`src/rtl/freq_sweep_ctrl.sv`:
```
// freq_sweep_ctrl: debounced add/dec/mode keys with auto-repeat driving a clamped,
// triangular-sweeping DDS frequency word.
module freq_sweep_ctrl #(
    parameter int DEB_CYCLES = 20,
    parameter int REP_DELAY  = 500,
    parameter int REP_PERIOD = 100,
    parameter int DWELL      = 1000,
    parameter int STEP       = 4,
    parameter int INIT_WORD  = 8,
    parameter int MIN_WORD   = 4,
    parameter int MAX_WORD   = 4092
) (
    input  logic        clk,
    input  logic        reset,
    input  logic        key_add,
    input  logic        key_dec,
    input  logic        key_mode,
    output logic [11:0] freq_word,
    output logic        sweeping,
    output logic        word_upd
);
    localparam int DW = $clog2(DEB_CYCLES + 1);
    localparam int RW = $clog2((REP_DELAY > REP_PERIOD ? REP_DELAY : REP_PERIOD) + 1);
    localparam int WW = $clog2(DWELL + 1);

    typedef enum logic [1:0] {MANUAL, SWEEP_UP, SWEEP_DOWN} state_t;
    state_t state, state_nxt;

    logic [2:0]    raw, s1, s2, deb, deb_d, press;
    logic [DW-1:0] bcnt [3];
    logic [1:0]    held, fire, rpt;
    logic [RW-1:0] rcnt [2];
    logic [WW-1:0] dcnt;
    logic [12:0]   up, dn;
    logic [11:0]   up_c, dn_c, word_nxt;
    logic          inc, dec, tc;

    assign raw      = {key_mode, key_dec, key_add};
    assign press    = deb_d & ~deb;
    assign sweeping = state != MANUAL;

    always_ff @(posedge clk or negedge reset)
        if (!reset) begin
            s1    <= '1;
            s2    <= '1;
            deb   <= '1;
            deb_d <= '1;
            for (int i = 0; i < 3; i++) bcnt[i] <= '0;
        end else begin
            s1    <= raw;
            s2    <= s1;
            deb_d <= deb;
            for (int i = 0; i < 3; i++)
                if (s2[i] == deb[i]) bcnt[i] <= '0;
                else if (bcnt[i] == DW'(DEB_CYCLES - 1)) begin
                    bcnt[i] <= '0;
                    deb[i]  <= s2[i];
                end else bcnt[i] <= bcnt[i] + 1'b1;
        end

    // Repeat timing only runs while exactly one of add/dec is held in MANUAL
    assign held = {~deb[1] & deb[0], ~deb[0] & deb[1]} & {2{state == MANUAL}};

    always_comb
        for (int i = 0; i < 2; i++)
            fire[i] = held[i] && rcnt[i] == (rpt[i] ? RW'(REP_PERIOD) : RW'(REP_DELAY));

    always_ff @(posedge clk or negedge reset)
        if (!reset) begin
            rpt <= '0;
            for (int i = 0; i < 2; i++) rcnt[i] <= '0;
        end else
            for (int i = 0; i < 2; i++)
                if (!held[i]) begin
                    rcnt[i] <= '0;
                    rpt[i]  <= 1'b0;
                end else if (fire[i]) begin
                    rcnt[i] <= RW'(1);
                    rpt[i]  <= 1'b1;
                end else rcnt[i] <= rcnt[i] + 1'b1;

    assign inc  = state == MANUAL && deb[1] && (press[0] || fire[0]);
    assign dec  = state == MANUAL && deb[0] && (press[1] || fire[1]);
    assign up   = {1'b0, freq_word} + 13'(STEP);
    assign dn   = {1'b0, freq_word} - 13'(STEP);
    assign up_c = up > 13'(MAX_WORD) ? 12'(MAX_WORD) : up[11:0];
    assign dn_c = (dn[12] || dn[11:0] < 12'(MIN_WORD)) ? 12'(MIN_WORD) : dn[11:0];
    assign tc   = dcnt == WW'(DWELL - 1);

    always_comb begin
        state_nxt = state;
        word_nxt  = freq_word;
        if (press[2]) state_nxt = state == MANUAL ? SWEEP_UP : MANUAL;
        else if (state == MANUAL) word_nxt = inc ? up_c : dec ? dn_c : freq_word;
        else if (tc && state == SWEEP_UP) begin
            word_nxt  = up_c;
            state_nxt = up_c == 12'(MAX_WORD) ? SWEEP_DOWN : SWEEP_UP;
        end else if (tc) begin
            word_nxt  = dn_c;
            state_nxt = dn_c == 12'(MIN_WORD) ? SWEEP_UP : SWEEP_DOWN;
        end
    end

    always_ff @(posedge clk or negedge reset)
        if (!reset) begin
            state     <= MANUAL;
            freq_word <= 12'(INIT_WORD);
            word_upd  <= 1'b0;
            dcnt      <= '0;
        end else begin
            state     <= state_nxt;
            freq_word <= word_nxt;
            word_upd  <= word_nxt != freq_word;
            dcnt      <= (state == MANUAL || state_nxt != state || tc) ? '0 : dcnt + 1'b1;
        end
endmodule

```
`config.mk`:
```
export PLATFORM = asap7
export DESIGN_NAME = freq_sweep_ctrl
export DESIGN_NICKNAME = d
export VERILOG_FILES = /design/src/rtl/freq_sweep_ctrl.sv
export SDC_FILE = /design/constraint.sdc
export NUM_CORES = 1
export LEC_CHECK = 0
export BUFFER_PORTS_ARGS = -buffer_cell BUFx2_ASAP7_75t_R
export CAP_MARGIN = 20
export CORE_ASPECT_RATIO = 1.5
export CORE_MARGIN = 1
export CORE_UTILIZATION = 35
export CORNER = BC
export CTS_CLUSTER_DIAMETER = 40
export DETAILED_ROUTE_END_ITERATION = 6
export PLACE_DENSITY_LB_ADDON = 0.15
export SYNTH_ARGS = -nofsm -noshare
export SYNTH_HDL_FRONTEND = slang
export SYNTH_SLANG_ARGS = --single-unit
```
`constraint.sdc`:
```
# times in ps, capacitances in fF
create_clock -name clk -period 530 [get_ports clk]
set_input_delay 79.5 -clock clk [delete_from_list [all_inputs] [get_ports clk]]
set_output_delay 79.5 -clock clk [all_outputs]
set_load 2 [all_outputs]
```
# Word-level counts from Yosys, hierarchy flattened
# Cells that the tools add are included.
dict set report totals {
  regBits 72
  latch_bits 0
  ram_bits 0
  rom_bits 0
  inputBits 5
  n_memories 0
}
dict set report op_classes {
  add_sub_neg 8
  multipliers 0
  div 0
  n_lt_le_gt_ge 2
  eq_ne 16
  shifts 0
  muxes 32
  bitwise 10
  n_reduce_logical 17
}
# cell n
set ops {}
lappend ops {{$mux W12} 8}
lappend ops {{$mux W9} 6}
lappend ops {{$mux W5} 6}
lappend ops {{$add A9 B1 Y9 const B} 2}
lappend ops {{$eq A9 B9 Y1} 2}
lappend ops {{$add A5 B1 Y5 const B} 3}
lappend ops {{$eq A5 B5 Y1 const B} 3}
lappend ops {{$add A12 B3 Y13 const B} 1}
lappend ops {{$gt A13 B12 Y1 const B} 1}
lappend ops {{$sub A12 B3 Y13 const B} 1}
lappend ops {{$eq A12 B12 Y1 const B} 1}
lappend ops {{$eq A12 B3 Y1 const B} 1}
lappend ops {{$lt A12 B3 Y1 const B} 1}
lappend ops {{$mux W2} 6}
lappend ops {{$ne A12 B12 Y1} 1}
lappend ops {{$add A10 B1 Y10 const B} 1}
lappend ops {{$eq A10 B10 Y1 const B} 1}
lappend ops {{$mux W10} 1}
lappend ops {{$logic_and A1 B1 Y1} 7}
lappend ops {{$reduce_and A2 Y1} 3}
lappend ops {{$logic_or A1 B1 Y1} 5}
lappend ops {{$mux W1} 5}
lappend ops {{$not A1 Y1} 5}
lappend ops {{$ne A2 B1 Y1 const B} 2}
lappend ops {{other kinds (9)} 12}

# Depth between registers and ports, before layout
# Gate-level depths: netlist (run 1).
dict set report logic_depth {
  word_depth 14
  mapped_depth 9
}

# Worst setup path before layout (run 1)
# Ideal clock, no wire load.
dict set report synth_path {
  kind {register to register}
  start {register freq_word[4]}
  end {register state[1]}
  t_arrival_ps 225.5
  slack_ps 289.7
  stages_incl_launch_ff 9
  period_less_slack_ps 240.3
  cell_sequence {DFFASRHQNx1 BUFx2 OR5x1 OR3x1 OA21x2 OR4x1 AO21x1 NAND2x1 OA211x2}
}
dict set report synth_between {
  elab_chain_cells 10
}
# item line_no
set synth_lines {}
lappend synth_lines {{from (decl)} 18} ;# output logic [11:0] freq_word,
lappend synth_lines {{from (signal assigned)} 107} ;# freq_word <= 12'(INIT_WORD);
lappend synth_lines {{from (signal assigned)} 112} ;# freq_word <= word_nxt;
lappend synth_lines {{$sub A12 B3 Y13} 85} ;# assign dn = {1'b0, freq_word} - 13'(STEP);
lappend synth_lines {{$lt A12 B3 Y1} 87} ;# assign dn_c = (dn[12] || dn[11:0] < 12'(MIN_WORD)) ? 12'(MIN_WORD) : dn[11:0];
lappend synth_lines {{$logic_or A1 B1 Y1} 87}
lappend synth_lines {{$mux W12} 87}
lappend synth_lines {{$eq A12 B3 Y1} 100} ;# state_nxt = dn_c == 12'(MIN_WORD) ? SWEEP_UP : SWEEP_DOWN;
lappend synth_lines {{$mux W2} 100}
lappend synth_lines {{$mux W2} 98} ;# end else if (tc) begin
lappend synth_lines {{$mux W2 *} 95} ;# else if (tc && state == SWEEP_UP) begin
lappend synth_lines {{$mux W2 *} 94} ;# else if (state == MANUAL) word_nxt = inc ? up_c : dec ? dn_c : freq_word;
lappend synth_lines {{$mux W2 *} 93} ;# if (press[2]) state_nxt = state == MANUAL ? SWEEP_UP : MANUAL;
lappend synth_lines {{net state_nxt[1]} 27} ;# state_t state, state_nxt;
lappend synth_lines {{to (signal assigned)} 111} ;# state <= state_nxt;
lappend synth_lines {{to (decl)} 27}
# The timed path passes the listed nets; every way through them passes the cells marked *.
# A chain may end at the register's enable or synchronous reset.

# Worst setup path after layout (run 1)
dict set report layout_path {
  start {register freq_word[3]}
  end {register freq_word[10]}
}
dict set report layout_between {
  elab_chain_cells 8
}
# item line_no
set layout_lines {}
lappend layout_lines {{$sub A12 B3 Y13} 85}
lappend layout_lines {{$lt A12 B3 Y1} 87}
lappend layout_lines {{$logic_or A1 B1 Y1} 87}
lappend layout_lines {{$mux W12} 87}
lappend layout_lines {{$mux W12, on equally long branches} {98, 94}}
lappend layout_lines {{$mux W12, on equally long branches} {95, 94}}
lappend layout_lines {{$mux W12 *} 94}
lappend layout_lines {{$mux W12 *} 93}
# Every way passes the cells marked *; elsewhere a longest branch is shown, timed or not.

==> flow_summary_export.csv, run 1 <==
group,metric,value,unit
status,status,"completed",
placement,hpwl,795,um
cells_and_area,area_growth,14.5,%
timing,skew,3.76,ps
floorplanning,die-height,18.2,um
cells_and_area,nNetsFinal,513,
logic_synthesis,synthFlopType,"DFFASRHQNx1",
drt,drt-initial-drc-count,62,
clock_network,cts_max_path_buffers,2,
worst_hold_path,holdCritStartpoint,"key_dec",
power,intPower,200,uW
cells_and_area,final_cells,631,
drt,drtPass1Iterations,4,
timing,finalHoldViolCount,0,
setup_path,worstReg2RegStart,"freq_word[3]",
floorplanning,die_x,12.8,um
logic_synthesis,synth.area.top_cells,"DFFASRHQNx1 (45%), AND2x2 (4.9%), OR3x1 (4.3%), NAND2x1 (4.2%), AND3x1 (4.0%)",
drt,vias,4056,
setup_path,cp.required,575,ps
logic_synthesis,synth_area_per_cell,0.146,um^2
logic_synthesis,synthDominantCellAreaShare,44.8,%
clock_network,path_clk_slew,20,ps
power,clock_power_share,51.5,%
power,switching_share,32.8,%
drt,m3_length,629,um
drt,wirelength,1.11,mm
logic_synthesis,syn_inst,418,
clock_network,cts_root_buf,"BUFx4",
floorplanning,core_area,170,um^2
setup_path,slowest_delay,77,ps
clock_network,worstSkewPairLatency,48,ps
floorplanning,fp-row-count,59,
placement,place_area,67.9,um^2
clock_network,clkSinkCount,72,
worst_hold_path,min_to,"s1[1]",
setup_path,cp_num_buf_inv,0,
setup_path,crit_chain,"AND5x2 -> AND3x4 -> AND4x2 -> AO21x2 -> AOI21x1 -> AO32x1 -> AO22x2",
cells_and_area,multi_input_area,30.6,um^2
global_routing,grt_overflow_total,0,
logic_synthesis,syn-cell-area,60.9,um^2
cells_and_area,fillCellCount,877,
timing,max_freq,3.52,GHz
clock_network,cts_tree,"done",
timing,layout_setup_ws,246,ps
logic_synthesis,synth_warnings,1,
cells_and_area,register_area,27.3,um^2
logic_synthesis,seq_area_frac_synth,44.8,%
drt,drc,0,
placement,port_buffers,18,
setup_path,cp_top_family,"compound AO/OA/AOI/OAI gates",
worst_hold_path,min_path_type,"primary input to flop",
logic_synthesis,yosysTopAreaCell,"DFFASRHQNx1",
power,power_switching,97.6,uW
global_routing,grt_max_degree,61,
setup_path,critPathLaunchType,"flop",
clock_network,cts_made_buffers,9,
floorplanning,start_util,35.7,%
clock_network,cts_hold_buffers,0,
floorplanning,io_pins,19,
power,finalPower,297,uW
timing,period_needed,284,ps
setup_path,crit_fanout,15,
setup_path,path_class,"flop to flop",
cells_and_area,stdcell_area,69.7,um^2
setup_path,rrSetupSlack,246,ps
timing,setup_violations,0,
worst_hold_path,min_path_cells,1,
power,p_per_area,4260,mW/mm^2
setup_path,r2r-end,"freq_word[10]",
logic_synthesis,postSynth.asyncResetShare,100,%
floorplanning,die-area,232,um^2
timing,tns,0,ps
power,max-vdd-ir-drop,1700,uV
setup_path,rr_worst_depth,7,
setup_path,slowest_stage,"DFFASRHQNx1",
cells_and_area,layout_common_cells,"DFFASRHQNx1 (72), TIEHIx1 (72), INVx1 (43), AND2x2 (34), OR3x1 (30)",
global_routing,grtUsageTotal,5.95,%
clock_network,post_cts_resize_count,0,
run,drv_cap,0,
timing,rsz0062_at_grt,"false",
global_routing,grt_pass1_vias,3792,
drt,viasPerCell,6.43,
timing,slew_headroom,24.0,%
logic_synthesis,ys_types,41,
power,pwr-share-comb,6.5,%
timing,finalMaxSlewViolations,0,
clock_network,htree_levels,3,
drt,wl_m2,416,um
setup_path,cp.arrival,329,ps
placement,pre_cts_ws,253,ps
clock_network,cts_setup_buffers,0,
cells_and_area,utilization,40.9,%
global_routing,grt_pass1_wl,1.81,mm
setup_path,cp-end-kind,"flop",
power,seqPwrFrac,42.0,%
placement,gp_congestion,0.519,
power,power_leakage,34.3,nW
drt,wl_per_cell,1.77,um
logic_synthesis,ys_ff_latch,72,
placement,placed_cells,615,
timing,hold_slack,29.6,ps
cells_and_area,n_antenna_cell,0,
drt,m4WireLength,53,um
timing,min_period_over_period,53.7,%
drt,antenna_left,0,
timing,worstMarginPinSlew,243,ps
cells_and_area,layout-drive-gt1-share,29.0,%
[Yosys cell counts (6+ instances only)]
cell,instances
AND2x2,34
AND3x1,28
AO21x1,25
AOI21x1,7
DFFASRHQNx1,72
INVx1,43
NAND2x1,29
NOR2x1,8
OA21x2,22
OAI21x1,6
OAI22x1,7
OR2x2,17
OR3x1,30
OR4x1,12
OR5x1,9
XNOR2x2,10
XOR2x2,13
[state kept, by name (all words and copies together), names as in the netlist, 3 cells and up]
| name | cells |
|---|---|
| bcnt | 15 |
| dcnt | 10 |
| deb | 3 |
| deb_d | 3 |
| freq_word | 12 |
| rcnt | 18 |
| s1 | 3 |
| s2 | 3 |
[logic make-up after synthesis]
group                     synth area share [%]
other                                   0.0718
DFF                                       44.8
and+or+nand+nor                           26.7
xor gates and xnor gates                  6.35
buffers and inverters                     4.79
AOI/OAI and AO/OA                         17.2
[per-layer routing]
layer	vias to the layer above	track usage [%]	share of wire, %
M1	1556	-	-
M2	2367	12.1	37
M3	120	13.6	56
M4	13	1.48	4.8
M5	0	1.43	1.3
M6	0	0	0
M7	-	0	0
[cell type report]
class	count	share of cell area (%)
clock buffers	11	1.99
clock inverters	5	0.627
inverters	44	2.82
multi-input cells	290	43.9
flip-flops and latches	72	39.2
well taps	118	4.94
tie cells	72	4.52
repair buffers	19	2.01
[power by group through the flow]
| stage | clock, mW | sequential [mW] | combinational, mW |
|---|---|---|---|
| 3_3_place_gp | 0 | 0.128 | 0.0191 |
| 6_report | 0.153 | 0.125 | 0.0193 |
| 3_5_place_dp | 0 | 0.128 | 0.0193 |
| 5_1_grt | 0.162 | 0.125 | 0.0206 |
| 2_1_floorplan | 0 | 0.128 | 0.0135 |
| 4_1_cts | 0.156 | 0.125 | 0.0193 |
[how the worst max path moves through the flow]
stage,startpoint,endpoint,slack (ps),cells after the start
after detailed placement,freq_word[2],freq_word[3],253,7
final,freq_word[3],freq_word[10],246,7
after global routing,freq_word[3],freq_word[10],241,7
after global placement,freq_word[2],freq_word[3],255,7
after CTS,freq_word[3],freq_word[10],251,7
after floorplan,freq_word[4],state[1],290,8
Note: power is estimated with default switching activity, not from simulation.
==> run 2: changes to the inputs <==
clock period = 255 ps   (was 530 ps; I/O delays follow)
==> run 2 against run 1 <==
Compared with the run above: total power grew 100%; sequential power rose by 110%; first-iteration DRC count rose by 16%; flip-flop and latch count did not move; global-route usage increased by 0.27 points; critical path depth did not move; non-clock buffer count up 35; die area unchanged; sequential share of layout area down 1.6 points.
==> flow_summary_export.csv, run 2 (synthesis gave the netlist of run 1 again) <==
group,metric,value,unit
status,status,"completed",
floorplanning,die-area,232,um^2
timing,hold_slack,12.4,ps
worst_hold_path,min_path_type,"primary input to flop",
run,drv_cap,0,
timing,tns,0,ps
clock_network,cts_made_buffers,9,
floorplanning,core_area,170,um^2
timing,min_period_over_period,97.3,%
placement,hpwl,853,um
power,switching_share,32.4,%
placement,gp_congestion,0.503,
placement,port_buffers,18,
setup_path,worstReg2RegStart,"freq_word[4]",
clock_network,cts_tree,"done",
power,max-vdd-ir-drop,2720,uV
setup_path,cp-endpoint,"freq_word[10]",
power,seqPwrFrac,43.5,%
timing,setup_violations,0,
power,intPower,402,uW
cells_and_area,area_growth,19.2,%
timing,layout_setup_ws,6.80,ps
clock_network,cts_root_buf,"BUFx4",
cells_and_area,n_antenna_cell,0,
drt,antenna_left,0,
drt,vias,4121,
global_routing,grt_pass1_wl,1.88,mm
timing,skew,3.24,ps
timing,rsz0062_at_grt,"false",
clock_network,cts_max_path_buffers,2,
cells_and_area,final_cells,666,
setup_path,cp.arrival,292,ps
global_routing,grt_overflow_total,0,
drt,drc,0,
cells_and_area,fillCellCount,867,
global_routing,grt_pass1_vias,3963,
worst_hold_path,holdCritStartpoint,"key_dec",
cells_and_area,nNetsFinal,548,
clock_network,post_cts_resize_count,0,
drt,drt-initial-drc-count,72,
timing,finalMaxSlewViolations,0,
power,p_per_area,8200,mW/mm^2
power,clock_power_share,49.0,%
power,power_switching,193,uW
cells_and_area,layout_common_cells,"DFFASRHQNx1 (72), TIEHIx1 (72), INVx1 (43), AND2x2 (34), OR3x1 (30)",
floorplanning,start_util,35.7,%
floorplanning,io_pins,19,
setup_path,critPathLaunchType,"flop",
clock_network,clkSinkCount,72,
floorplanning,fp-row-count,59,
cells_and_area,layout-drive-gt1-share,33.6,%
timing,worstMarginPinSlew,160,ps
timing,max_freq,4.03,GHz
timing,finalHoldViolCount,0,
cells_and_area,largest-register,"rcnt",
setup_path,rr_worst_depth,7,
setup_path,r2r-end,"freq_word[10]",
cells_and_area,utilization,42.6,%
floorplanning,die-height,18.2,um
drt,wirelength,1.15,mm
drt,wl_per_cell,1.72,um
timing,period_needed,248,ps
setup_path,rrSetupSlack,7,ps
timing,slew_headroom,50.0,%
cells_and_area,top_regs,"rcnt: 18 flops, bcnt: 15 flops, freq_word: 12 flops",
floorplanning,die_x,12.8,um
drt,drtPass1Iterations,3,
clock_network,htree_levels,3,
drt,viasPerCell,6.19,
global_routing,grt_max_degree,38,
power,pwr-share-comb,7.4,%
clock_network,path_clk_slew,18,ps
setup_path,cp-startpoint,"freq_word[4]",
clock_network,worstSkewPairLatency,48,ps
placement,pre_cts_ws,7.85,ps
power,power_leakage,38.8,nW
global_routing,grtUsageTotal,6.22,%
setup_path,crit_fanout,10,
setup_path,path_class,"flop to flop",
placement,placed_cells,641,
cells_and_area,largest_reg_flops,18,
setup_path,cp-end-kind,"flop",
setup_path,cp.required,299,ps
run 2: cell types whose count changed in the layout (fill, tap and decap cells not counted), sizes merged:
cell	previous run	this run
BUF	30	66
INV	49	48
run 2: how the worst min path moves through the flow:
stage,end,slack (ps),cells after the start
3_3_place_gp,s2[0],31,1
3_5_place_dp,s2[0],31,1
6_report,s1[1],12,3
2_1_floorplan,deb[0],12,0
5_1_grt,s1[2],9,3
4_1_cts,s1[2],10,3
run 2: per-layer routing:
| layer | up-vias | wire length [um] | GRT usage (%) |
|---|---|---|---|
| M7 | - | 0 | 0 |
| M6 | 0 | 0 | 0 |
| M5 | 0 | 16 | 1.44 |
| M4 | 13 | 51 | 1.48 |
| M3 | 123 | 663 | 14.6 |
| M2 | 2360 | 413 | 12.3 |
| M1 | 1625 | - | - |
run 2: cell type report:
type | count | area, um^2 | share of cell area, %
Timing Repair Buffer | 54 | 4.43 | 6.11
Tap cell | 118 | 3.44 | 4.74
Sequential cell | 72 | 27.3 | 37.6
Clock buffer | 12 | 1.34 | 1.85
Tie cell | 72 | 3.15 | 4.34
Inverter | 44 | 1.97 | 2.71
Clock inverter | 4 | 0.335 | 0.462
Multi-Input combinational cell | 290 | 30.6 | 42.2
run 2: what timing repair did:
item,in CTS,in global routing
setup buffers,0,3
hold endpoints to repair,3,0
hold buffers,6,0
setup endpoints to repair,0,2
run 2: power by group through the flow:
| stage | Combinational (mW) | Sequential (mW) | Clock, mW |
|---|---|---|---|
| detailed placement | 0.0422 | 0.267 | 0 |
| global placement | 0.0416 | 0.266 | 0 |
| global route | 0.0474 | 0.259 | 0.312 |
| CTS | 0.0443 | 0.259 | 0.301 |
| finish | 0.0443 | 0.259 | 0.292 |
| floorplan | 0.0280 | 0.266 | 0 |
run 2: through the flow:
step	total power [mW]	instance area, um^2
6_report	0.595	72.6
5_1_grt	0.619	72.6
4_1_cts	0.604	72.3
3_5_place_dp	0.309	70.2
3_3_place_gp	0.308	70.2
2_1_floorplan	0.294	64.0
run 2: worst max-delay path, stage by stage (launching register included):
cell         delay [ps]
DFFASRHQNx1          58
AND5x2               34
XNOR2x1              19
AND5x1               33
AO21x2               22
AOI21x1              23
AO32x1               33
AO22x2               19
==> run 3: changes to the inputs <==
==> constraint.sdc (replaced) <==
# times in ps, capacitances in fF
create_clock -name clk -period 255 [get_ports clk]
set_input_delay 12.75 -clock clk [delete_from_list [all_inputs] [get_ports clk]]
set_output_delay 12.75 -clock clk [all_outputs]
set_load 2 [all_outputs]
==> run 3 against run 2 <==
Compared with the run above: count of clock-buffer cells in the layout up 1; clock power down 1%; fmax down 0.30%; worst setup slack worse by 0.76 ps; largest power group unchanged; wire length increased by 1.6%; die area stayed put; sequential power about the same; non-clock buffer count is 10 higher; sequential share of layout area decreased by 0.31 points; critical path type unchanged; first-iteration DRC count grew 14%; flip-flop and latch count stayed put.
==> flow_summary_export.csv, run 3 (synthesis gave the netlist of run 1 again) <==
group,metric,value,unit
timing,rsz0062_at_grt,"false",
cells_and_area,n_antenna_cell,0,
clock_network,cts_tree,"done",
global_routing,grt_max_degree,19,
power,clock_power_share,48.4,%
setup_path,crit_fanout,10,
placement,gp_congestion,0.501,
timing,finalMaxSlewViolations,0,
setup_path,slowest_stage,"DFFASRHQNx1",
floorplanning,core_area,170,um^2
worst_hold_path,min_path_type,"primary input to asynchronous set/reset pin",
drt,viasPerCell,6.26,
cells_and_area,layout-drive-gt1-share,34.4,%
timing,max_freq,4.02,GHz
power,p_per_area,8140,mW/mm^2
drt,drtPass1Iterations,4,
timing,finalHoldViolCount,0,
clock_network,cts_max_path_buffers,2,
cells_and_area,top_regs,"rcnt: 18 flops, bcnt: 15 flops, freq_word: 12 flops",
clock_network,worstSkewPairLatency,46,ps
floorplanning,die-area,232,um^2
setup_path,path_class,"flop to flop",
setup_path,slowest_delay,58,ps
timing,skew,2.97,ps
setup_path,critPathLaunchType,"flop",
global_routing,grt_overflow_total,0,
drt,drt-initial-drc-count,82,
floorplanning,die_x,12.8,um
power,power_switching,174,uW
drt,vias,4216,
power,finalPower,596,uW
clock_network,cts_root_buf,"BUFx4",
setup_path,crit_chain,"AND5x2 -> XNOR2x1 -> AND5x1 -> AO21x2 -> AOI21x1 -> AO32x1 -> AO22x2",
clock_network,cts_made_buffers,9,
setup_path,cp-end-kind,"flop",
setup_path,cp.required,298,ps
clock_network,clkSinkCount,72,
clock_network,path_clk_slew,16,ps
floorplanning,io_pins,19,
floorplanning,fp-row-count,59,
run,drv_cap,0,
timing,tns,0,ps
power,intPower,422,uW
drt,wl_per_cell,1.73,um
timing,setup_violations,0,
placement,port_buffers,18,
global_routing,grt_pass1_vias,4107,
timing,worstMarginPinSlew,65.8,ps
drt,drc,0,
cells_and_area,area_growth,20.2,%
setup_path,cp.arrival,292,ps
cells_and_area,layout_common_cells,"DFFASRHQNx1 (72), TIEHIx1 (72), INVx1 (43), BUFx2 (36), AND2x2 (34)",
cells_and_area,largest-register,"rcnt",
cells_and_area,fillCellCount,916,
timing,period_needed,249,ps
global_routing,grt_pass1_wl,1.91,mm
cells_and_area,largest_reg_flops,18,
cells_and_area,nNetsFinal,558,
floorplanning,start_util,35.7,%
floorplanning,die-height,18.2,um
drt,antenna_left,0,
global_routing,grtUsageTotal,6.35,%
timing,slew_headroom,79.4,%
cells_and_area,final_cells,673,
drt,wirelength,1.16,mm
power,max-vdd-ir-drop,3430,uV
clock_network,htree_levels,3,
status,status,"completed",
power,pwr-share-comb,8.0,%
placement,placed_cells,641,
timing,min_period_over_period,97.6,%
placement,hpwl,862,um
power,seqPwrFrac,43.6,%
power,switching_share,29.1,%
power,power_leakage,39.1,nW
[run 3: cell count changes in the layout (fill, tap and decap cells not counted), sizes merged]
cell  previous run  this run
BUF             66        77
INV             48        44
[run 3: final cells by class]
cell class	count	area, um^2	area share, %
clock buffer	13	1.57	2.15
inverter	44	1.97	2.69
multi-input combinational	290	30.6	41.8
sequential	72	27.3	37.3
tap	118	3.44	4.70
tie	72	3.15	4.30
timing repair buffer	64	5.15	7.03
[run 3: critical path: cells and delay by family (launching register included)]
kind | cells | cell delay [ps]
AOI/OAI and AO/OA | 4 | 98
and+or+nand+nor | 2 | 67
DFF | 1 | 58
xor gates and xnor gates | 1 | 19
[run 3: routing by layer]
metal | vias to the layer above | track usage (%) | wire length, um
M1 | 1642 | - | -
M2 | 2431 | 12.6 | 410
M3 | 131 | 15.0 | 678
M4 | 12 | 1.34 | 60
M5 | 0 | 1.64 | 15
M6 | 0 | 0 | 0
M7 | - | 0 | 0
[run 3: power by group through the flow]
stage	Sequential, mW	Clock, mW	Combinational (mW)
finish	0.260	0.288	0.0478
global route	0.260	0.306	0.0513
CTS	0.260	0.294	0.0479
detailed placement	0.267	0	0.0420
global placement	0.266	0	0.0417
floorplan	0.266	0	0.0280
[run 3: through the flow]
stage | util [%] | worst slack (ps) | cell area (um^2) | hold slack [ps]
6_report | 43.0 | 6.05 | 73.2 | 2.30
2_1_floorplan | - | 14.7 | 64.0 | -13.0
3_3_place_gp | 41.2 | 9.92 | 70.2 | 13.8
3_5_place_dp | 41.2 | 6.42 | 70.2 | 13.9
5_1_grt | 43.0 | 0.891 | 73.2 | 2.20
4_1_cts | 42.9 | 3.79 | 73.0 | 0.142
[run 3: path summary, 6_finish.rpt]
check	cells after the start	slack, ps	startpoint	endpoint
worst max register to register	7	6	freq_word[4]	freq_word[10]
worst max-delay path	7	6	freq_word[4]	freq_word[10]
max in group asynchronous	5	198	reset	deb_d[0]
worst min register to register	1	30	s1[2]	s2[2]
worst min-delay path	4	2	reset	deb_d[2]
min in group clk	5	12	key_dec	s1[1]
[run 3: what timing repair did]
action                                 4_1_cts  5_1_grt
endpoints found under the hold margin       23        0
setup buffers                                0        2
hold buffers                                17        0
gates resized for setup                      0        0
setup endpoints to repair                    0        3
